This run uses the ASAP7 PDK with modified .lib files. The gates' delay, capacitance and power values were changed, so the results differ from those of the original ASAP7. The other PDK files (.lef, .gds, wire RC) are unchanged.

`config.mk`:
```
export PLATFORM = asap7
export DESIGN_NAME = id_ex_stage
export DESIGN_NICKNAME = d
export VERILOG_FILES = /design/src/rtl/riscv_pkg.sv /design/src/rtl/id_ex_stage_load_use_detect.sv /design/src/rtl/id_ex_stage.sv
export SDC_FILE = /design/constraint.sdc
export NUM_CORES = 1
export LEC_CHECK = 0
export BC_NLDM_LIB_FILES = /design/modified/asap7sc7p5t_AO_RVT_FF_nldm_211120.lib /design/modified/asap7sc7p5t_INVBUF_RVT_FF_nldm_220122.lib /design/modified/asap7sc7p5t_OA_RVT_FF_nldm_211120.lib /design/modified/asap7sc7p5t_SIMPLE_RVT_FF_nldm_211120.lib /design/modified/asap7sc7p5t_SEQ_RVT_FF_nldm_220123.lib
export BUFFER_PORTS_ARGS = -buffer_cell BUFx2_ASAP7_75t_R
export CORE_MARGIN = 2
export CORE_UTILIZATION = 40
export CORNER = BC
export CTS_CLUSTER_DIAMETER = 10
export DETAILED_ROUTE_END_ITERATION = 8
export PLACE_DENSITY_LB_ADDON = 0.12
export SETUP_SLACK_MARGIN = 30.0
export SYNTH_ARGS = -nofsm -noshare
export SYNTH_HDL_FRONTEND = slang
export SYNTH_SLANG_ARGS = --single-unit
```
`constraint.sdc`:
```
# times in ps, capacitances in fF
create_clock -name clk -period 261 [get_ports clk]
set_input_delay 0 -clock clk [delete_from_list [all_inputs] [get_ports clk]]
set_output_delay 0 -clock clk [all_outputs]
set_load 3 [all_outputs]
```
`src/rtl/riscv_pkg.sv`:
```
// Shared RISC-V pipeline definitions.
// Holds the default datapath width, the major opcode constants, the ALUOp
// encodings produced by the main decoder and the packed control bundle that
// travels from ID into EX.
package riscv_pkg;

    localparam int XLEN_DEFAULT = 64;

    localparam logic [6:0] OPC_R      = 7'b0110011;
    localparam logic [6:0] OPC_R_W    = 7'b0111011;
    localparam logic [6:0] OPC_LOAD   = 7'b0000011;
    localparam logic [6:0] OPC_STORE  = 7'b0100011;
    localparam logic [6:0] OPC_BRANCH = 7'b1100011;

    typedef enum logic [1:0] {
        ALUOP_ADD    = 2'b00,
        ALUOP_BRANCH = 2'b01,
        ALUOP_RTYPE  = 2'b10
    } aluop_e;

    typedef struct packed {
        logic       alusrc;
        logic       memtoreg;
        logic       regwrite;
        logic       memread;
        logic       memwrite;
        logic       branch;
        logic [1:0] aluop;
    } ctrl_t;

endpackage

```
`src/rtl/id_ex_stage_load_use_detect.sv`:
```
// load_use_detect: combinational load-use hazard detector.
// Flags the ID instruction when the load currently in EX writes a register
// that ID reads before the load data is available.
// Ports:
//   i_ex_valid, i_ex_memread, i_ex_rd : load candidate in EX
//   i_id_valid, i_id_rs1, i_id_rs2    : consumer candidate in ID
//   i_id_alusrc, i_id_memwrite        : decide whether rs2 is really read
//   o_load_use                        : hazard flag
module load_use_detect (
    input  logic       i_ex_valid,
    input  logic       i_ex_memread,
    input  logic [4:0] i_ex_rd,
    input  logic       i_id_valid,
    input  logic [4:0] i_id_rs1,
    input  logic [4:0] i_id_rs2,
    input  logic       i_id_alusrc,
    input  logic       i_id_memwrite,
    output logic       o_load_use
);

    logic w_rs1_match;
    logic w_rs2_match;
    logic w_rs2_used;

    assign w_rs1_match = (i_ex_rd == i_id_rs1);
    assign w_rs2_match = (i_ex_rd == i_id_rs2);
    // rs2 is a real source for register-register ops and for stores (store
    // data); an immediate-form ALU op only carries an rs2-shaped imm field.
    assign w_rs2_used  = !i_id_alusrc | i_id_memwrite;

    // A load into x0 never produces a value anyone waits for.
    assign o_load_use = i_ex_valid & i_ex_memread & (i_ex_rd != 5'd0) & i_id_valid
                      & (w_rs1_match | (w_rs2_match & w_rs2_used));

endmodule

```
`src/rtl/id_ex_stage.sv`:
```
// id_ex_stage: ID/EX pipeline register with load-use bubble insertion.
// Per edge the priority is flush > hold > bubble > load. Flush and bubble
// kill the control bundle so an invalid EX slot can never write state.
// Ports:
//   clk, rst_n                      : clock, async active-low reset
//   id_*                            : decoded instruction from ID
//   ex_flush, ex_stall              : wrong-path kill, downstream hold
//   id_ready, load_use              : combinational handshake / hazard
//   ex_*                            : registered instruction in EX
//   bubble_cnt                      : saturating count of load-use bubbles
module id_ex_stage
    import riscv_pkg::*;
#(
    parameter int XLEN = XLEN_DEFAULT
) (
    input  logic            clk,
    input  logic            rst_n,
    input  logic            id_valid,
    input  logic [XLEN-1:0] id_pc,
    input  logic [XLEN-1:0] id_rs1_data,
    input  logic [XLEN-1:0] id_rs2_data,
    input  logic [XLEN-1:0] id_imm,
    input  logic [4:0]      id_rs1,
    input  logic [4:0]      id_rs2,
    input  logic [4:0]      id_rd,
    input  logic [2:0]      id_funct3,
    input  logic            id_funct7_5,
    input  logic            id_alusrc,
    input  logic            id_memtoreg,
    input  logic            id_regwrite,
    input  logic            id_memread,
    input  logic            id_memwrite,
    input  logic            id_branch,
    input  logic [1:0]      id_aluop,
    input  logic            ex_flush,
    input  logic            ex_stall,
    output logic            id_ready,
    output logic            load_use,
    output logic            ex_valid,
    output logic [XLEN-1:0] ex_pc,
    output logic [XLEN-1:0] ex_rs1_data,
    output logic [XLEN-1:0] ex_rs2_data,
    output logic [XLEN-1:0] ex_imm,
    output logic [4:0]      ex_rs1,
    output logic [4:0]      ex_rs2,
    output logic [4:0]      ex_rd,
    output logic [2:0]      ex_funct3,
    output logic            ex_funct7_5,
    output logic            ex_alusrc,
    output logic            ex_memtoreg,
    output logic            ex_regwrite,
    output logic            ex_memread,
    output logic            ex_memwrite,
    output logic            ex_branch,
    output logic [1:0]      ex_aluop,
    output logic [15:0]     bubble_cnt
);

    function automatic logic [15:0] sat_inc16(input logic [15:0] v);
        return (v == 16'hFFFF) ? v : v + 16'd1;
    endfunction

    ctrl_t            w_id_ctrl;
    logic             w_load_use;

    logic             r_ex_valid;
    ctrl_t            r_ex_ctrl;
    logic [XLEN-1:0]  r_ex_pc;
    logic [XLEN-1:0]  r_ex_rs1_data;
    logic [XLEN-1:0]  r_ex_rs2_data;
    logic [XLEN-1:0]  r_ex_imm;
    logic [4:0]       r_ex_rs1;
    logic [4:0]       r_ex_rs2;
    logic [4:0]       r_ex_rd;
    logic [2:0]       r_ex_funct3;
    logic             r_ex_funct7_5;
    logic [15:0]      r_bubble_cnt;

    assign w_id_ctrl = '{alusrc:   id_alusrc,
                         memtoreg: id_memtoreg,
                         regwrite: id_regwrite,
                         memread:  id_memread,
                         memwrite: id_memwrite,
                         branch:   id_branch,
                         aluop:    id_aluop};

    load_use_detect u_load_use_detect (
        .i_ex_valid    (r_ex_valid),
        .i_ex_memread  (r_ex_ctrl.memread),
        .i_ex_rd       (r_ex_rd),
        .i_id_valid    (id_valid),
        .i_id_rs1      (id_rs1),
        .i_id_rs2      (id_rs2),
        .i_id_alusrc   (id_alusrc),
        .i_id_memwrite (id_memwrite),
        .o_load_use    (w_load_use)
    );

    assign load_use = w_load_use;
    assign id_ready = !ex_stall & !w_load_use & !ex_flush;

    // ID -> EX register stage
    always_ff @(posedge clk or negedge rst_n) begin
        if (!rst_n) begin
            r_ex_valid    <= 1'b0;
            r_ex_ctrl     <= '0;
            r_ex_pc       <= '0;
            r_ex_rs1_data <= '0;
            r_ex_rs2_data <= '0;
            r_ex_imm      <= '0;
            r_ex_rs1      <= '0;
            r_ex_rs2      <= '0;
            r_ex_rd       <= '0;
            r_ex_funct3   <= '0;
            r_ex_funct7_5 <= 1'b0;
            r_bubble_cnt  <= '0;
        end else if (ex_flush) begin
            r_ex_valid <= 1'b0;
            r_ex_ctrl  <= '0;
        end else if (ex_stall) begin
            r_ex_valid <= r_ex_valid;
        end else if (w_load_use) begin
            // Bubble: the consumer stays in ID and enters on the next edge.
            r_ex_valid   <= 1'b0;
            r_ex_ctrl    <= '0;
            r_bubble_cnt <= sat_inc16(r_bubble_cnt);
        end else begin
            r_ex_valid    <= id_valid;
            r_ex_ctrl     <= id_valid ? w_id_ctrl : '0;
            r_ex_pc       <= id_pc;
            r_ex_rs1_data <= id_rs1_data;
            r_ex_rs2_data <= id_rs2_data;
            r_ex_imm      <= id_imm;
            r_ex_rs1      <= id_rs1;
            r_ex_rs2      <= id_rs2;
            r_ex_rd       <= id_rd;
            r_ex_funct3   <= id_funct3;
            r_ex_funct7_5 <= id_funct7_5;
        end
    end

    assign ex_valid    = r_ex_valid;
    assign ex_pc       = r_ex_pc;
    assign ex_rs1_data = r_ex_rs1_data;
    assign ex_rs2_data = r_ex_rs2_data;
    assign ex_imm      = r_ex_imm;
    assign ex_rs1      = r_ex_rs1;
    assign ex_rs2      = r_ex_rs2;
    assign ex_rd       = r_ex_rd;
    assign ex_funct3   = r_ex_funct3;
    assign ex_funct7_5 = r_ex_funct7_5;
    assign ex_alusrc   = r_ex_ctrl.alusrc;
    assign ex_memtoreg = r_ex_ctrl.memtoreg;
    assign ex_regwrite = r_ex_ctrl.regwrite;
    assign ex_memread  = r_ex_ctrl.memread;
    assign ex_memwrite = r_ex_ctrl.memwrite;
    assign ex_branch   = r_ex_ctrl.branch;
    assign ex_aluop    = r_ex_ctrl.aluop;
    assign bubble_cnt  = r_bubble_cnt;

endmodule

```
`asap7_excerpts/config.mk`:
```
# Excerpt of asap7/config.mk
# The design's config.mk overrides what is set with ?=.
export DONT_USE_CELLS          = *x1p*_ASAP7* *xp*_ASAP7*
export DONT_USE_CELLS          += SDF* ICG*
export MIN_ROUTING_LAYER       ?= M2
export MIN_CLK_ROUTING_LAYER   ?= M4
export MAX_ROUTING_LAYER       ?= M7
```
`asap7_excerpts/tech.lef`:
```
# Excerpt of asap7/lef/asap7_tech_1x_201209.lef
LAYER M2
  TYPE ROUTING ;
  DIRECTION HORIZONTAL ;
  WIDTH 0.018 ;
  PITCH 0.045 0.036 ;
END M2
LAYER M3
  TYPE ROUTING ;
  DIRECTION VERTICAL ;
  PITCH 0.036 ;
  WIDTH 0.018 ;
END M3
LAYER M4
  TYPE ROUTING ;
  DIRECTION HORIZONTAL ;
  PITCH 0.048 ;
  WIDTH 0.024 ;
END M4
LAYER M5
  TYPE ROUTING ;
  DIRECTION VERTICAL ;
  PITCH 0.048 ;
  WIDTH 0.024 ;
END M5
LAYER M6
  TYPE ROUTING ;
  DIRECTION HORIZONTAL ;
  PITCH 0.064 ;
  WIDTH 0.032 ;
END M6
LAYER M7
  TYPE ROUTING ;
  DIRECTION VERTICAL ;
  PITCH 0.064 ;
  WIDTH 0.032 ;
  TYPE ROUTING ;
  DIRECTION VERTICAL ;
END M7
# Excerpt of asap7/lef/asap7sc7p5t_28_R_1x_220121a.lef
SITE asap7sc7p5t
  CLASS CORE ;
  SIZE 0.054 BY 0.270 ;
END asap7sc7p5t
```
`asap7_excerpts/setRC.tcl`:
```
# Excerpt of asap7/setRC.tcl
# kohm/um and fF/um, for estimates until the routed wires are extracted.
set_layer_rc -layer M2 -resistance 4.62311E-02 -capacitance 1.84542E-01
set_layer_rc -layer M3 -resistance 3.63251E-02 -capacitance 1.53955E-01
set_layer_rc -layer M4 -resistance 2.03083E-02 -capacitance 1.89434E-01
set_layer_rc -layer M5 -resistance 1.93005E-02 -capacitance 1.71593E-01
set_layer_rc -layer M6 -resistance 1.18619E-02 -capacitance 1.76146E-01
set_layer_rc -layer M7 -resistance 1.25311E-02 -capacitance 1.47030E-01
set_wire_rc -signal -resistance 3.23151E-02 -capacitance 1.73323E-01
set_wire_rc -clock -resistance 5.13971E-02 -capacitance 1.44549E-01
```
`asap7_excerpts/modified/cells.lib`:
```
/* modified .lib: these are not the original PDK's values */
/* Excerpt of the modified library that the flow read. It holds, for a selection of cell families,
   the type with the most instances after synthesis of run 1. It also covers part of the worst setup
   path after layout of run 1. Some of that path's arcs have their delay table, with only the index
   points near the path's slews and loads. Where several tables fit an arc's edges, the slowest sets
   its delay; tables that set no delay on this path are left out. Further tables are examples, with
   their first few index points only. Units and nominal conditions, the same in each file, are given
   once. Other cells, attributes and tables are omitted. */
/* /design/modified/asap7sc7p5t_AO_RVT_FF_nldm_211120.lib (modified) */
library (asap7sc7p5t_AO_RVT_FF_nldm_211120) {
  delay_model : table_lookup;
  capacitive_load_unit (1,ff);
  leakage_power_unit : "1pW";
  time_unit : "1ps";
  voltage_unit : "1V";
  nom_voltage : 0.77;
  lu_table_template (delay_template_7x7_x1) {
    variable_1 : input_net_transition;
    variable_2 : total_output_net_capacitance;
  }
  power_lut_template (power_template_7x7_x1) {
    variable_1 : input_transition_time;
    variable_2 : total_output_net_capacitance;
  }
  cell (AO21x1_ASAP7_75t_R) {
    area : 0.08748;
    leakage_power () {
      value : 77.9143;
    }
    pin (Y) {
      direction : output;
      function : "(A1 * A2) + (B)";
      timing () {
        related_pin : "B";
        timing_sense : positive_unate;
        timing_type : combinational;
        when : "(!A1 * A2)";
        cell_fall (delay_template_7x7_x1) {
          index_1 ("5, 10");
          index_2 ("0.72, 1.44");
          values ( \
            "13.1876, 15.1086", \
            "14.1686, 16.0912" \
          );
        }
      }
      internal_power () {
        related_pin : "B";
        when : "(!A1 * !A2)";
        rise_power (power_template_7x7_x1) {
          index_1 ("5, 10, 20");
          index_2 ("0.72, 1.44, 2.88");
          values ( \
            "0.103387, 0.108251, 0.112469", \
            "0.0984231, 0.102425, 0.106791", \
            "0.0955164, 0.0991443, 0.103755" \
          );
        }
      }
    }
    pin (A1) {
      direction : input;
      capacitance : 0.471206;
    }
    pin (A2) {
      direction : input;
      capacitance : 0.481971;
    }
    pin (B) {
      direction : input;
      capacitance : 0.482192;
    }
  }
}
/* /design/modified/asap7sc7p5t_INVBUF_RVT_FF_nldm_220122.lib (modified) */
library (asap7sc7p5t_INVBUF_RVT_FF_nldm_211120) {
  lu_table_template (delay_template_7x7_x1) {
    variable_1 : input_net_transition;
    variable_2 : total_output_net_capacitance;
  }
  cell (BUFx2_ASAP7_75t_R) {
    area : 0.0729;
    leakage_power () {
      value : 141.775;
    }
    pin (Y) {
      direction : output;
      function : "A";
    }
    pin (A) {
      direction : input;
      capacitance : 0.461634;
    }
  }
  cell (BUFx6f_ASAP7_75t_R) {
    area : 0.1458;
    pin (Y) {
      direction : output;
      function : "A";
      timing () {
        related_pin : "A";
        timing_sense : positive_unate;
        timing_type : combinational;
        cell_fall (delay_template_7x7_x1) {
          index_1 ("20, 40");
          index_2 ("46.08, 92.16");
          values ( \
            "21.9951, 33.4805", \
            "24.9989, 36.4826" \
          );
        }
      }
    }
    pin (A) {
      direction : input;
      capacitance : 1.06653;
    }
  }
  cell (INVx1_ASAP7_75t_R) {
    area : 0.04374;
    leakage_power () {
      value : 46.6412;
    }
    pin (Y) {
      direction : output;
      function : "!A";
      timing () {
        related_pin : "A";
        timing_sense : negative_unate;
        timing_type : combinational;
        cell_rise (delay_template_7x7_x1) {
          index_1 ("5, 10, 20");
          index_2 ("0.72, 1.44, 2.88");
          values ( \
            "3.39772, 4.68966, 7.21948", \
            "4.36463, 5.78979, 8.30821", \
            "5.73298, 7.62604, 10.609" \
          );
        }
      }
    }
    pin (A) {
      direction : input;
      capacitance : 0.567484;
    }
  }
}
/* /design/modified/asap7sc7p5t_OA_RVT_FF_nldm_211120.lib (modified) */
library (asap7sc7p5t_OA_RVT_FF_nldm_211120) {
  lu_table_template (delay_template_7x7_x1) {
    variable_1 : input_net_transition;
    variable_2 : total_output_net_capacitance;
  }
  power_lut_template (power_template_7x7_x1) {
    variable_1 : input_transition_time;
    variable_2 : total_output_net_capacitance;
  }
  cell (OA211x2_ASAP7_75t_R) {
    area : 0.11664;
    leakage_power () {
      value : 104.376;
    }
    pin (Y) {
      direction : output;
      function : "(A1 * B * C) + (A2 * B * C)";
      timing () {
        related_pin : "A2";
        timing_sense : positive_unate;
        timing_type : combinational;
        cell_fall (delay_template_7x7_x1) {
          index_1 ("160, 320");
          index_2 ("1.44, 2.88, 5.76");
          values ( \
            "32.7634, 34.7498, 37.8864", \
            "43.901, 46.0992, 49.5306" \
          );
        }
      }
      internal_power () {
        related_pin : "C";
        when : "(!A1 * A2 * B)";
        rise_power (power_template_7x7_x1) {
          index_1 ("5, 10");
          index_2 ("1.44, 2.88");
          values ( \
            "0.171728, 0.176218", \
            "0.170136, 0.174473" \
          );
        }
      }
    }
    pin (A1) {
      direction : input;
      capacitance : 0.411286;
    }
    pin (A2) {
      direction : input;
      capacitance : 0.433518;
    }
    pin (B) {
      direction : input;
      capacitance : 0.332133;
    }
    pin (C) {
      direction : input;
      capacitance : 0.339918;
    }
  }
}
/* /design/modified/asap7sc7p5t_SIMPLE_RVT_FF_nldm_211120.lib (modified) */
library (asap7sc7p5t_SIMPLE_RVT_FF_nldm_250407) {
  lu_table_template (delay_template_7x7) {
    variable_1 : input_net_transition;
    variable_2 : total_output_net_capacitance;
  }
  cell (AND5x1_ASAP7_75t_R) {
    area : 0.11664;
    cell_leakage_power : 50.0688;
    leakage_power () {
      value : 50.0688;
    }
    pin (Y) {
      direction : output;
      function : "(A * B * C * D * E)";
      timing () {
        related_pin : "E";
        timing_sense : positive_unate;
        timing_type : combinational;
        cell_fall (delay_template_7x7) {
          index_1 ("10, 20, 40, 80");
          index_2 ("5.76, 11.52, 23.04");
          values ( \
            "25.1551, 36.2227, 58.1207", \
            "27.9452, 39.0018, 60.919", \
            "32.7356, 43.8002, 65.7143", \
            "39.6249, 50.7245, 72.6527" \
          );
        }
      }
    }
    pin (A) {
      direction : input;
      capacitance : 0.396047;
    }
    pin (B) {
      direction : input;
      capacitance : 0.364727;
    }
    pin (C) {
      direction : input;
      capacitance : 0.363738;
    }
    pin (D) {
      direction : input;
      capacitance : 0.363513;
    }
    pin (E) {
      direction : input;
      capacitance : 0.392284;
    }
  }
  cell (NAND2x1_ASAP7_75t_R) {
    area : 0.08748;
    cell_leakage_power : 67.181;
    leakage_power () {
      value : 67.181;
    }
    pin (Y) {
      direction : output;
      function : "(!A) + (!B)";
      timing () {
        related_pin : "A";
        timing_sense : negative_unate;
        timing_type : combinational;
        cell_rise (delay_template_7x7) {
          index_1 ("5, 10, 20");
          index_2 ("0.72, 1.44, 2.88");
          values ( \
            "5.81621, 7.3179, 10.237", \
            "7.04549, 8.55615, 11.4951", \
            "9.22072, 11.0182, 14.073" \
          );
        }
      }
    }
    pin (A) {
      direction : input;
      capacitance : 1.03582;
    }
    pin (B) {
      direction : input;
      capacitance : 1.03733;
    }
  }
  cell (NOR2x1_ASAP7_75t_R) {
    area : 0.08748;
    cell_leakage_power : 40.8269;
    leakage_power () {
      value : 40.8269;
    }
    pin (Y) {
      direction : output;
      function : "(!A * !B)";
      timing () {
        related_pin : "A";
        timing_sense : negative_unate;
        timing_type : combinational;
        cell_rise (delay_template_7x7) {
          index_1 ("5, 10, 20");
          index_2 ("0.72, 1.44");
          values ( \
            "4.39324, 5.61638", \
            "5.18236, 6.44454", \
            "6.199, 7.70387" \
          );
        }
      }
    }
    pin (A) {
      direction : input;
      capacitance : 1.00228;
    }
    pin (B) {
      direction : input;
      capacitance : 1.01585;
    }
  }
  cell (OR3x1_ASAP7_75t_R) {
    area : 0.08748;
    cell_leakage_power : 124.499;
    leakage_power () {
      value : 124.499;
    }
    pin (Y) {
      direction : output;
      function : "(A) + (B) + (C)";
    }
    pin (A) {
      direction : input;
      capacitance : 0.581789;
    }
    pin (B) {
      direction : input;
      capacitance : 0.545736;
    }
    pin (C) {
      direction : input;
      capacitance : 0.575179;
    }
  }
  cell (OR3x4_ASAP7_75t_R) {
    area : 0.13122;
    pin (Y) {
      direction : output;
      function : "(A) + (B) + (C)";
      timing () {
        related_pin : "A";
        timing_sense : positive_unate;
        timing_type : combinational;
        cell_fall (delay_template_7x7) {
          index_1 ("10, 20");
          index_2 ("5.76, 11.52");
          values ( \
            "42.3805, 48.5778", \
            "45.5539, 51.7653" \
          );
        }
      }
    }
    pin (A) {
      direction : input;
      capacitance : 0.582458;
    }
    pin (B) {
      direction : input;
      capacitance : 0.545846;
    }
    pin (C) {
      direction : input;
      capacitance : 0.571624;
    }
  }
  cell (TIEHIx1_ASAP7_75t_R) {
    area : 0.04374;
    cell_leakage_power : 1.47889;
    leakage_power () {
      value : 1.47889;
    }
    pin (H) {
      direction : output;
      function : "1";
    }
  }
  cell (XNOR2x2_ASAP7_75t_R) {
    area : 0.16038;
    cell_leakage_power : 131.21;
    leakage_power () {
      value : 131.21;
    }
    pin (Y) {
      direction : output;
      function : "(A * B) + (!A * !B)";
      timing () {
        related_pin : "A";
        timing_sense : non_unate;
        timing_type : combinational;
        cell_rise (delay_template_7x7) {
          index_1 ("5, 10, 20");
          index_2 ("1.44, 2.88, 5.76");
          values ( \
            "20.5279, 22.7727, 26.8028", \
            "21.6718, 23.9219, 27.9479", \
            "23.6738, 25.921, 29.9574" \
          );
        }
      }
    }
    pin (A) {
      direction : input;
      capacitance : 0.952371;
    }
    pin (B) {
      direction : input;
      capacitance : 0.892619;
    }
  }
}
/* /design/modified/asap7sc7p5t_SEQ_RVT_FF_nldm_220123.lib (modified) */
library (asap7sc7p5t_SEQ_RVT_FF_nldm_220123) {
  lu_table_template (delay_template_7x7) {
    variable_1 : input_net_transition;
    variable_2 : total_output_net_capacitance;
  }
  power_lut_template (passive_power_template_7x1) {
    variable_1 : input_transition_time;
  }
  cell (DFFASRHQNx1_ASAP7_75t_R) {
    area : 0.37908;
    leakage_power () {
      value : 169.697;
    }
    pin (QN) {
      direction : output;
      function : "IQN";
      timing () {
        related_pin : "CLK";
        timing_sense : non_unate;
        timing_type : rising_edge;
        cell_fall (delay_template_7x7) {
          index_1 ("5, 10");
          index_2 ("1.44, 2.88, 5.76, 11.52");
          values ( \
            "26.2865, 30.3918, 36.6534, 46.7517", \
            "27.2856, 31.3914, 37.6512, 47.7491" \
          );
        }
      }
    }
    pin (CLK) {
      direction : input;
      capacitance : 0.372332;
      internal_power () {
        when : "(!D * !RESETN * !SETN * !QN)";
        rise_power (passive_power_template_7x1) {
          index_1 ("5, 10, 20");
          values ( \
            "0.2007, 0.197796, 0.194983" \
          );
        }
      }
    }
    pin (D) {
      direction : input;
      capacitance : 0.461337;
    }
    pin (RESETN) {
      direction : input;
      capacitance : 0.594153;
    }
    pin (SETN) {
      direction : input;
      capacitance : 0.8617;
    }
    ff (IQN,IQNN) {
      clear : "!SETN";
      clocked_on : "CLK";
      next_state : "!D";
      preset : "!RESETN";
    }
  }
}
```
(results with the modified .lib)
# == Word level (Yosys, flattened, before mapping) ==
# Cells that the tools add are included.
# Widths: inputs -> output; s select.
# totals
ff_bits,300
latchBits,0
mem_bits_rw,0
mem_bits_ro,0
input_bits,288
out_inout_bits,302
n_memories,0
# op_classes
addsub,1
n_mul,0
div,0
n_lt_le_gt_ge,0
eq_ne,4
n_shift,0
n_mux,7
bitwise,13
n_reduce_logical,7
# op_table
op,count
$mux 8,4
$add 16x1->16 const B,1
$eq 16x16->1 const B,1
$eq 5x5->1,2
$and 1x1->1,7
$reduce_bool 5->1,1
$logic_not 1->1,4
$not 1->1,4
$reduce_and 4->1,1
$mux 1,3
$reduce_and 3->1,1
$ne 2x2->1 const B,1
$or 1x1->1,2

# == Depth between registers and ports, before layout ==
# Gate-level depths: netlist of run 1.
# logic_depth
word_depth,8
mapped_depth,8
depth_no_buf,6

# == Cells and area by module ==
# A second synthesis of run 1 with hierarchy kept.
# unflattened
hier_cells,1302
area_unflattened_um2,190.196
# modules_own_cells
mod,n_inst,cells_each,area_each_um2,seq_area_each_um2
id_ex_stage,1,1285,187.674,113.724
load_use_detect,1,17,2.522,0.000

# == Worst setup path after synthesis of run 1 ==
# OpenSTA, ideal clock, no wires.
# synth_path
path_kind,register to register
from,register r_bubble_cnt[0] (netlist: bubble_cnt[0])
to,register r_bubble_cnt[13] (netlist: bubble_cnt[13])
setup_time_ps,3.7
arrival_time_ps,192.7
t_required_ps,257.3
slack_ps,64.5
stages_incl_launch_ff,7
n_path_buf,1
path_cell_list,DFFASRHQNx1 -> OR4x2 -> OR5x1 -> BUFx3 -> OR4x1 -> OR4x1 -> XNOR2x1
# synth_between
elab_chain_cells,3
word_cells_on_any_way,4
classes_between,add/sub: 1; eq/ne: 1; bitwise: 1; reduce/logical: 1
# synth_rtl
element,line,text
"start, declared",id_ex_stage.sv:77,logic [15:0] r_bubble_cnt;
"start signal, assigned",id_ex_stage.sv:126,r_bubble_cnt <= sat_inc16(r_bubble_cnt);
branches (longest 3 deep; another with $add 16x1->16),-,
# Parallel ways; which one is timed is not known.
# A chain may end at the register's enable or synchronous reset.

# == Worst setup path in the final report of run 1 ==
# layout_path
from,register r_ex_rd[3] (netlist: ex_rd[3])
to,register r_ex_rs2_data[51] (netlist: ex_rs2_data[51])
# layout_between
elab_chain_cells,6
word_cells_on_any_way,10
classes_between,eq/ne: 2; bitwise: 6; reduce/logical: 2
# layout_rtl
element,line,text
"start, declared",id_ex_stage.sv:74,logic [4:0] r_ex_rd;
"start signal, assigned",id_ex_stage.sv:136,r_ex_rd <= id_rd;
$eq 5x5->1 or $reduce_bool 5->1 (tied branches),"id_ex_stage_load_use_detect.sv:26, id_ex_stage_load_use_detect.sv:32",
$and 1x1->1 (on tied branches),"id_ex_stage_load_use_detect.sv:33, id_ex_stage_load_use_detect.sv:32",
$or 1x1->1 or $and 1x1->1 (tied branches),"id_ex_stage_load_use_detect.sv:33, id_ex_stage_load_use_detect.sv:32",
$and 1x1->1 *,id_ex_stage_load_use_detect.sv:33,& (w_rs1_match | (w_rs2_match & w_rs2_used));
$not 1->1 (no source line) *,-,
$reduce_and 3->1 (no source line) *,-,
"end signal, assigned",id_ex_stage.sv:132,r_ex_rs2_data <= id_rs2_data;
"end, declared",id_ex_stage.sv:70,logic [XLEN-1:0] r_ex_rs2_data;
# Every way passes the cells marked *; elsewhere a longest branch is shown, timed or not.

# == The excerpt's cells in the synthesized netlist of run 1 ==
# synth_cell_usage
lib_cell,count,total_area_um2
INVx1,305,13.341
DFFASRHQNx1,300,113.724
OA211x2,275,32.076
AO21x1,275,24.057
BUFx2,134,9.769
XNOR2x2,22,3.528
OR3x1,8,0.700
NOR2x1,3,0.262
OR3x4,1,0.131
AND5x1,1,0.117
NAND2x1,1,0.087
TIEHIx1,1,0.044
types not in the excerpt (12),44,5.030
all cells,1370,202.866

# == Worst setup path after layout of run 1, arc by arc ==
# Extracted parasitics: loads include the wires, and delays are computed at the effective capacitance, not at the whole load.
# layout_launch
path_kind,register to register
launch_clock_arrival_ps,38.9
# layout_arcs
lib_cell,pins,edges,wire_delay_in_ps,input_slew_ps,fanout,load_cap_fF,arc_delay_ps
DFFASRHQNx1,CLK -> QN,rise -> fall,0.0,8.9,4,3.64,32.6
AND5x1,E -> Y,fall -> fall,0.4,20.7,3,3.54,23.7
OR3x4,A -> Y,fall -> fall,0.3,17.4,11,10.69,48.8
BUFx6f,A -> Y,fall -> fall,3.0,31.9,121,76.20,14.5
OA211x2,A2 -> Y,fall -> fall,91.7,287.8,1,0.60,40.4
BUFx2,A -> Y,fall -> fall,0.1,9.5,1,0.63,8.6
AO21x1,B -> Y,fall -> fall,0.1,3.2,1,0.86,13.2
# layout_path_end
arrival_time_ps,316.3
t_required_ps,294.6
slack_ps,-21.6

(results with the modified .lib)
==> flow_summary.json, run 1 <==
{
  "netSwitchingFraction": 0.387,
  "rsz0062_at_grt": "no",
  "clock-sinks": 300,
  "status": "finished, violations left",
  "power_mw": 3.32,
  "max-cap-violations": 0,
  "worst_ep_required_time_ps": 295,
  "finalMaxSlewViolations": 0,
  "pre_cts_ws_ps": 53.1,
  "yosysTopAreaCellShare": 0.561,
  "ioPinCount": 590,
  "switching_power_mw": 1.28,
  "leakage_nw": 205,
  "final_area_sq_um": 329,
  "io_buffer_count": 589,
  "nNetsFinal": 3338,
  "dieHeight_um": 26.5,
  "synth_xor_area_frac": 0.0191,
  "r2r_end": "ex_rs2_data[51]",
  "placedInstanceArea_sq_um": 257,
  "grt_pass1_vias": 17700,
  "grt_max_degree": 122,
  "path_class": "register to register",
  "synthCells": 1370,
  "cp_cell_sequence": "AND5x1, OR3x4, BUFx6f, OA211x2, BUFx2, AO21x1",
  "critPathTopFamily": "simple AND/OR/NAND/NOR gates",
  "first_pass_iters": 6,
  "finalHoldViolations": 1,
  "grtUsageTotal": 0.118,
  "worst_path_largest_cell_delay_ps": 49,
  "start_util": 0.408,
  "p_comb_frac": 0.367,
  "routed_wl_um": 7710,
  "r2r_cells": 6,
  "fmax_ghz": 3.54,
  "cp-end-kind": "register",
  "hp-class": "input pin to asynchronous set/reset pin",
  "cts-root-buf": "BUFx8",
  "drt-vias-per-instance": 6.65,
  "worst_slew_pin_slew_ps": 291,
  "cts_htree_levels": 1,
  "dieArea_sq_um": 703,
  "ys_warn_count": 1,
  "gp_congestion": 0.586,
  "grt-ovfl-total": 0,
  "p_per_area_nw_per_um2": 10100,
  "clock_latency_ps": 40,
  "async_reset_ff_frac": 1.00,
  "clk_pin_slew_ps": 9,
  "synthSimpleGateAreaFrac": 0.0200,
  "postRouteAntennaNets": 0,
  "area_delta_synth_final_pct": 62.1,
  "layout_common_cells": "BUFx2 (1460), INVx1 (305), DFFASRHQNx1 (300), TIEHIx1 (300)",
  "worstPathMaxFanout": 121,
  "synthFlopType": "DFFASRHQNx1",
  "power_frac_seq": 0.307,
  "setup.worst_path.start": "ex_rd[3]",
  "fin_ws_ps": -21.6,
  "cts_tree": "done",
  "cp-start-kind": "register",
  "drc": 0,
  "period_needed_ps": 283,
  "cp_num_buf_inv": 2,
  "p_int_mw": 2.04,
  "clkPwrFrac": 0.325,
  "num_vias": 21500,
  "drive_gt1_frac": 0.601,
  "fin_skew_ps": 4.81,
  "cts_buffer_depth": 3,
  "fin_util": 0.661,
  "r2r_slack_ps": -22,
  "hpwl_um": 5010,
  "fin_crit_sh": 1.08,
  "grt_pass1_wl_um": 10500,
  "cts_buffers": 19,
  "synth_compound_area_frac": 0.286,
  "m2_length_um": 2280,
  "violations": "hold timing, setup timing",
  "synth_top_cell_by_area": "DFFASRHQNx1",
  "syn-cell-area_sq_um": 203,
  "synth_cell_type_count": 24,
  "setup_viol": 58,
  "whs_ps": -1.78,
  "synth_area_per_cell_sq_um": 0.148,
  "ys_ff_latch": 300,
  "synth_comb_area_leader": "compound AO/OA/AOI/OAI gates",
  "synth_area_leaders": "DFFASRHQNx1 (56%), OA211x2 (16%), AO21x1 (12%), INVx1 (6.6%), BUFx2 (4.8%)",
  "drt-initial-drc-count": 801,
  "wl_per_cell_um": 2.39,
  "reg2reg_from": "ex_rd[3]",
  "crit_end": "ex_rs2_data[51]",
  "crit_path_top_delay_cell": "OR3x4",
  "std_cell_rows": 82,
  "core_sq_um": 497,
  "final_common_cell": "BUFx2",
  "diodes": 0,
  "wl_m3_um": 3620,
  "die-width_um": 26.5,
  "cp.depth": 6,
  "m4_length_um": 1320,
  "vdd_drop_max_v": 0.00566,
  "yosysSeqAreaShare": 0.561,
  "maxSlewHeadroom": 0.0894,
  "synthAdderAreaFrac": 0,
  "worstPathArrival_ps": 316
}
layer usage:
layer  vias to the layer above  GRT usage
M2                       11300      0.239
M1                        7659          -
M5                           2     0.0495
M6                           0          0
M3                        2142      0.224
M4                         372     0.0746
M7                           -          0
power groups by stage:
| stage | sequential [mW] | clock (mW) | combinational, mW |
|---|---|---|---|
| CTS | 1.02 | 1.09 | 1.11 |
| floorplan | 1.02 | 0 | 0.629 |
| finish | 1.02 | 1.08 | 1.22 |
| global placement | 1.03 | 0 | 0.995 |
| detailed placement | 1.03 | 0 | 0.997 |
| global route | 1.03 | 1.13 | 1.28 |
logic make-up after synthesis:
kind of cell / count (synthesis)
AND/OR/NAND/NOR: 39
buffers and inverters: 440
other: 1
flip-flops: 300
XOR/XNOR: 24
AO/OA/AOI/OAI: 566
tightest hold or removal path: cells and delay by family:
| family | cells | cell delay (ps) |
|---|---|---|
| buf+inv | 5 | 48 |
per-stage QoR:
stage	cells	hold slack, ps	setup TNS (ps)
5_1_grt	3226	0.351	0
3_5_place_dp	2318	12.1	0
4_1_cts	2823	-19.4	0
3_3_place_gp	2318	6.45	0
2_1_floorplan	1669	-11.0	0
6_report	3226	-1.78	-951
sequential cells by signal (all words and copies together), names as in the netlist, 3 cells and up:
register     flops
ex_rs2_data     64
ex_funct3        3
ex_imm          64
bubble_cnt      16
ex_rs1           5
ex_rd            5
ex_rs1_data     64
ex_pc           64
ex_rs2           5
synthesized netlist by cell type, types with 2 or more instances:
cell and n:
AO21x1 275, AO32x1 9, BUFx2 134, DFFASRHQNx1 300
INVx1 305, NOR2x1 3, OA211x2 275, OA21x2 2
OAI21x1 4, OR2x2 3, OR3x1 8, OR4x1 6
OR4x2 7, OR5x1 7, XNOR2x1 2, XNOR2x2 22
how the worst min path moves through the flow:
| stage | endpoint | cells after the start | from |
|---|---|---|---|
| after floorplan | bubble_cnt[0] | 0 | rst_n |
| after global placement | ex_rs1_data[56] | 1 | rst_n |
| after detailed placement | ex_rs1_data[52] | 1 | rst_n |
| after CTS | ex_valid | 3 | ex_stall |
| after global routing | ex_rs1[4] | 5 | id_rs1[4] |
| final | ex_imm[6] | 5 | rst_n |
area by class of cell:
type / count / area [sq um]
clock buffer: 27 / 7.14
multi-input combinational: 631 / 66.2
sequential: 300 / 114
tie: 300 / 13.1
timing repair buffer: 1493 / 110
tap: 164 / 4.78
fill: 2482 / 168
clock inverter: 6 / 0.671
inverter: 305 / 13.3
what timing repair did:
item | 4_1_cts | 5_1_grt
pin swaps | 1 | 8
gates resized for setup | 0 | 0
setup buffers | 1 | 2
hold buffers | 471 | 399
endpoints found under the setup margin | 1 | 83
endpoints found under the hold margin | 353 | 138
gates cloned | 0 | 2
(Power assumes the default switching activity.)
==> run 2: changes to the inputs <==
- RECOVER_POWER: unset -> 100
(results with the modified .lib)
==> run 2 against run 1 <==
  * The run ends with setup timing unresolved
  * Design area down 0.13%
  * Worst hold slack improved by 3.0 ps
  * Non-clock buffer count is the same
  * Setup slack worse by 12 ps
  * Flip-flop and latch count did not move
  * Maximum frequency shrank 4.2%
  * Count of clock-buffer cells in the layout unchanged
  * Die area did not move
  * First-iteration DRC count grew 1.1%
==> flow_summary.json, run 2 (synthesis results as in run 1) <==
{
  "cp-start-kind": "register",
  "finalHoldViolations": 0,
  "io_buffer_count": 589,
  "drive_gt1_frac": 0.601,
  "leakage_nw": 204,
  "worstPathMaxFanout": 121,
  "wl_m3_um": 3630,
  "ctsResizeCount": 0,
  "cts_buffers": 19,
  "p_per_area_nw_per_um2": 10100,
  "std_cell_rows": 82,
  "cp-end-kind": "register",
  "clock-sinks": 300,
  "final_area_sq_um": 329,
  "area_delta_synth_final_pct": 61.9,
  "drt-initial-drc-count": 810,
  "finalMaxSlewViolations": 0,
  "clk_pin_slew_ps": 10,
  "r2r_cells": 6,
  "ioPinCount": 590,
  "cts-root-buf": "BUFx8",
  "path_class": "register to register",
  "period_needed_ps": 295,
  "core_sq_um": 497,
  "clock_latency_ps": 41,
  "dieHeight_um": 26.5,
  "fmax_ghz": 3.39,
  "hpwl_um": 5010,
  "postRouteAntennaNets": 0,
  "cts_htree_levels": 1,
  "fin_cells": 3226,
  "vdd_drop_max_v": 0.00568,
  "hp-class": "input pin to register",
  "cts_tree": "done",
  "cts_buffer_depth": 3,
  "wl_per_cell_um": 2.39,
  "first_pass_iters": 5,
  "diodes": 0,
  "holdPathStages": 5,
  "setup_viol": 67,
  "worst_ep_required_time_ps": 295,
  "violations": "setup timing",
  "start_util": 0.408,
  "fin_skew_ps": 5.71,
  "num_vias": 21400,
  "worstPathArrival_ps": 329,
  "dp.cells": 2318,
  "pre_cts_ws_ps": 53.1,
  "grt-ovfl-total": 0,
  "r2r_slack_ps": -34,
  "fin_crit_sh": 1.13,
  "fin_util": 0.661,
  "dieArea_sq_um": 703,
  "grt_max_degree": 122,
  "maxSlewHeadroom": 0.0359,
  "placedInstanceArea_sq_um": 257,
  "m2_length_um": 2290,
  "grt_pass1_wl_um": 10500,
  "grt_pass1_vias": 17700,
  "fin_ws_ps": -34.0,
  "routed_wl_um": 7700,
  "m4_length_um": 1310,
  "status": "finished, violations left",
  "gp_congestion": 0.586,
  "die-width_um": 26.5,
  "drc": 0,
  "final_common_cell": "BUFx2",
  "nNetsFinal": 3338,
  "max-cap-violations": 0,
  "grtUsageTotal": 0.118,
  "worst_slew_pin_slew_ps": 309,
  "layout_common_cells": "BUFx2 (1478), INVx1 (305), DFFASRHQNx1 (300), TIEHIx1 (300)",
  "drt-vias-per-instance": 6.63
}
-- run 2: cell type report --
type	instances	area, sq um
clock buffer	27	7.14
clock inverter	6	0.671
fill	2487	169
inverter	305	13.3
multi-input combinational	631	66.2
sequential	300	114
tap	164	4.78
tie	300	13.1
timing repair buffer	1493	110
-- run 2: report_power, final --
| part | switching [mW] | total [mW] | internal [mW] |
|---|---|---|---|
| combinational | 0.692 | 1.22 | 0.526 |
| clock | 0.535 | 1.08 | 0.546 |
| sequential | 0.0581 | 1.02 | 0.962 |
| total | 1.28 | 3.32 | 2.03 |
-- run 2: worst paths after layout --
path                                 startpoint              end
worst max-delay path                   ex_rd[3]  ex_rs2_data[54]
worst min-delay path            id_rs2_data[22]  ex_rs2_data[22]
worst max register to register         ex_rd[3]  ex_rs2_data[54]
worst min register to register        ex_pc[24]        ex_pc[24]
max in group asynchronous                 rst_n  ex_rs1_data[23]
min in group asynchronous                 rst_n  ex_rs1_data[52]
-- run 2: worst max-delay path, cell delays in order, from the launching register on --
cell and delay [ps]:
DFFASRHQNx1 33, AND5x1 23, OR3x1 51, BUFx6f 19
OA211x2 42, BUFx2 9, AO21x1 13
-- run 2: stage by stage --
| step | hold WS (ps) | setup TNS, ps | power (mW) |
|---|---|---|---|
| final | 1.20 | -1545 | 3.32 |
| after global routing | 0.351 | -24.2 | 3.44 |
| after CTS | -19.4 | 0 | 3.22 |
| after detailed placement | 12.1 | 0 | 2.03 |
| after floorplan | -11.0 | 0 | 1.65 |
| after global placement | 6.45 | 0 | 2.02 |
-- run 2: metal layers --
metal	vias to the layer above	GRT usage
M4	366	0.0746
M2	11300	0.239
M3	2107	0.224
M1	7659	-
M5	2	0.0495
M7	-	0
M6	0	0
-- run 2: what timing repair did --
item | CTS | global route
gates cloned | 0 | 2
setup endpoints to repair | 1 | 83
pin swaps | 1 | 8
hold buffers | 471 | 399
endpoints found under the hold margin | 353 | 138
setup buffers | 1 | 2
==> run 3: changes to the inputs <==
- CTS_BUF_LIST: unset -> BUFx8_ASAP7_75t_R
- PLACE_DENSITY: unset -> 0.67
- PLACE_DENSITY_LB_ADDON: 0.12 -> unset
- SKIP_LAST_GASP: unset -> 1
(results with the modified .lib)
==> run 3 against run 2 <==
  * Critical path type unchanged
  * Count of clock-buffer cells in the layout up 20
  * Clock skew fell by 3.1 ps
  * Flip-flop and latch count did not move
  * The flow now finishes without violations
  * Largest cell class unchanged
  * Core utilization down 1.0 points
  * Die area stayed put
  * Critical endpoint is now ex_rs1_data[14]
  * Via count decreased by 0.17%
  * Maximum frequency up 14%
  * Register-to-register slack better by 37 ps
  * Largest power group unchanged
  * Non-clock buffer count down 82
  * Global-route usage decreased by 0.26 points
  * Sequential power barely moved
  * Design area fell by 1.5%
==> flow_summary.json, run 3 (synthesis results as in run 1) <==
{
  "status": "complete, no violations",
  "area_delta_synth_final_pct": 59.5,
  "whs_ps": 2.06,
  "wl_m3_um": 3480,
  "dp.cells": 2322,
  "nNetsFinal": 3274,
  "cts-root-buf": "BUFx8",
  "diodes": 0,
  "hpwl_um": 4880,
  "clk_pin_slew_ps": 6,
  "dieArea_sq_um": 703,
  "fmax_ghz": 3.87,
  "grt-ovfl-total": 0,
  "pre_cts_ws_ps": 58.5,
  "postRouteAntennaNets": 0,
  "ioPinCount": 590,
  "grt_pass1_vias": 17800,
  "r2r_end": "ex_rs1_data[14]",
  "die-width_um": 26.5,
  "finalMaxSlewViolations": 0,
  "cts_buffers": 39,
  "routed_wl_um": 7560,
  "max-cap-violations": 0,
  "grt_max_degree": 128,
  "worst_path_largest_cell_delay_ps": 36,
  "path_class": "register to register",
  "p_per_area_nw_per_um2": 10300,
  "drc": 0,
  "fin_setup_tns_ps": 0,
  "hp-class": "input pin to register",
  "fin_ws_ps": 2.81,
  "cp-start-kind": "register",
  "drt-vias-per-instance": 6.74,
  "final_area_sq_um": 324,
  "period_needed_ps": 258,
  "layout_common_cells": "BUFx2 (1387), INVx1 (313), DFFASRHQNx1 (300), TIEHIx1 (300)",
  "cts_buffer_depth": 3,
  "worst_slew_pin_slew_ps": 228,
  "m2_length_um": 2130,
  "grtUsageTotal": 0.116,
  "grt_pass1_wl_um": 10400,
  "clock_latency_ps": 37,
  "worst_ep_required_time_ps": 294,
  "r2r_cells": 7,
  "start_util": 0.408,
  "finalHoldViolations": 0,
  "std_cell_rows": 82,
  "drive_gt1_frac": 0.591,
  "r2r_slack_ps": 3,
  "dieHeight_um": 26.5,
  "cts_tree": "done",
  "gp_congestion": 0.584,
  "cts_setup_buffers": 0,
  "drt-initial-drc-count": 781,
  "vdd_drop_max_v": 0.00499,
  "fin_skew_ps": 2.57,
  "final_common_cell": "BUFx2",
  "rsz0062_at_grt": "no",
  "cts_htree_levels": 2,
  "fin_cells": 3168,
  "cp_cell_sequence": "XNOR2x2, OR5x1, OA21x2, BUFx6f, OA211x2, BUFx2, AO21x1",
  "hold_end": "ex_pc[55]",
  "reg2reg_from": "ex_rd[0]",
  "cp-end-kind": "register",
  "first_pass_iters": 4,
  "clock-sinks": 300,
  "ctsResizeCount": 0,
  "io_buffer_count": 589,
  "worstPathArrival_ps": 291,
  "num_vias": 21400,
  "fin_crit_sh": 0.989,
  "maxSlewHeadroom": 0.288,
  "m4_length_um": 1390,
  "worstPathMaxFanout": 127,
  "power_mw": 3.32,
  "setup_viol": 0,
  "fin_util": 0.650,
  "hp-start": "id_pc[55]",
  "holdPathStages": 5,
  "leakage_nw": 197,
  "placedInstanceArea_sq_um": 258,
  "core_sq_um": 497,
  "wl_per_cell_um": 2.39,
  "crit_path_top_delay_cell": "OA211x2"
}
[run 3: cell type report]
class	count	area, sq um
Clock buffer	47	8.22
Clock inverter	12	0.583
Fill cell	2178	174
Inverter	305	13.3
Multi-Input combinational cell	629	66.0
Sequential cell	300	114
Tap cell	164	4.78
Tie cell	300	13.1
Timing Repair Buffer	1411	104
[run 3: worst max-delay path: cells and delay by family, from the launching register on]
| family | cells | cell delay (ps) |
|---|---|---|
| simple gates | 1 | 36 |
| xor+xnor | 1 | 27 |
| buf+inv | 2 | 23 |
| flops | 1 | 31 |
| compound gates | 3 | 66 |
[run 3: routing by layer]
layer,vias to the layer above,share of wire,GRT usage
M6,0,0,0
M4,428,0.18,0.0739
M7,-,0,0
M1,7534,-,-
M5,0,0.073,0.0597
M2,11100,0.28,0.234
M3,2279,0.46,0.210
[run 3: worst max-delay path by stage]
| stage | from | end | slack (ps) | depth (start not counted) |
|---|---|---|---|---|
| 6_report | ex_rd[0] | ex_rs1_data[14] | 3 | 7 |
| 5_1_grt | ex_rd[0] | ex_rs1_data[14] | 8 | 7 |
| 4_1_cts | ex_rd[0] | id_ready | 39 | 7 |
| 3_5_place_dp | bubble_cnt[0] | bubble_cnt[13] | 58 | 6 |
| 3_3_place_gp | bubble_cnt[0] | bubble_cnt[13] | 58 | 6 |
| 2_1_floorplan | bubble_cnt[0] | bubble_cnt[13] | 65 | 6 |
[run 3: repair_timing]
item / in CTS / in global routing
setup endpoints to repair: 0 / 83
hold buffers: 478 / 309
hold endpoints to repair: 364 / 136
[run 3: where the power goes]
group          internal [mW]  switching, mW
Clock                  0.584          0.515
Combinational          0.514          0.686
Sequential             0.965         0.0598
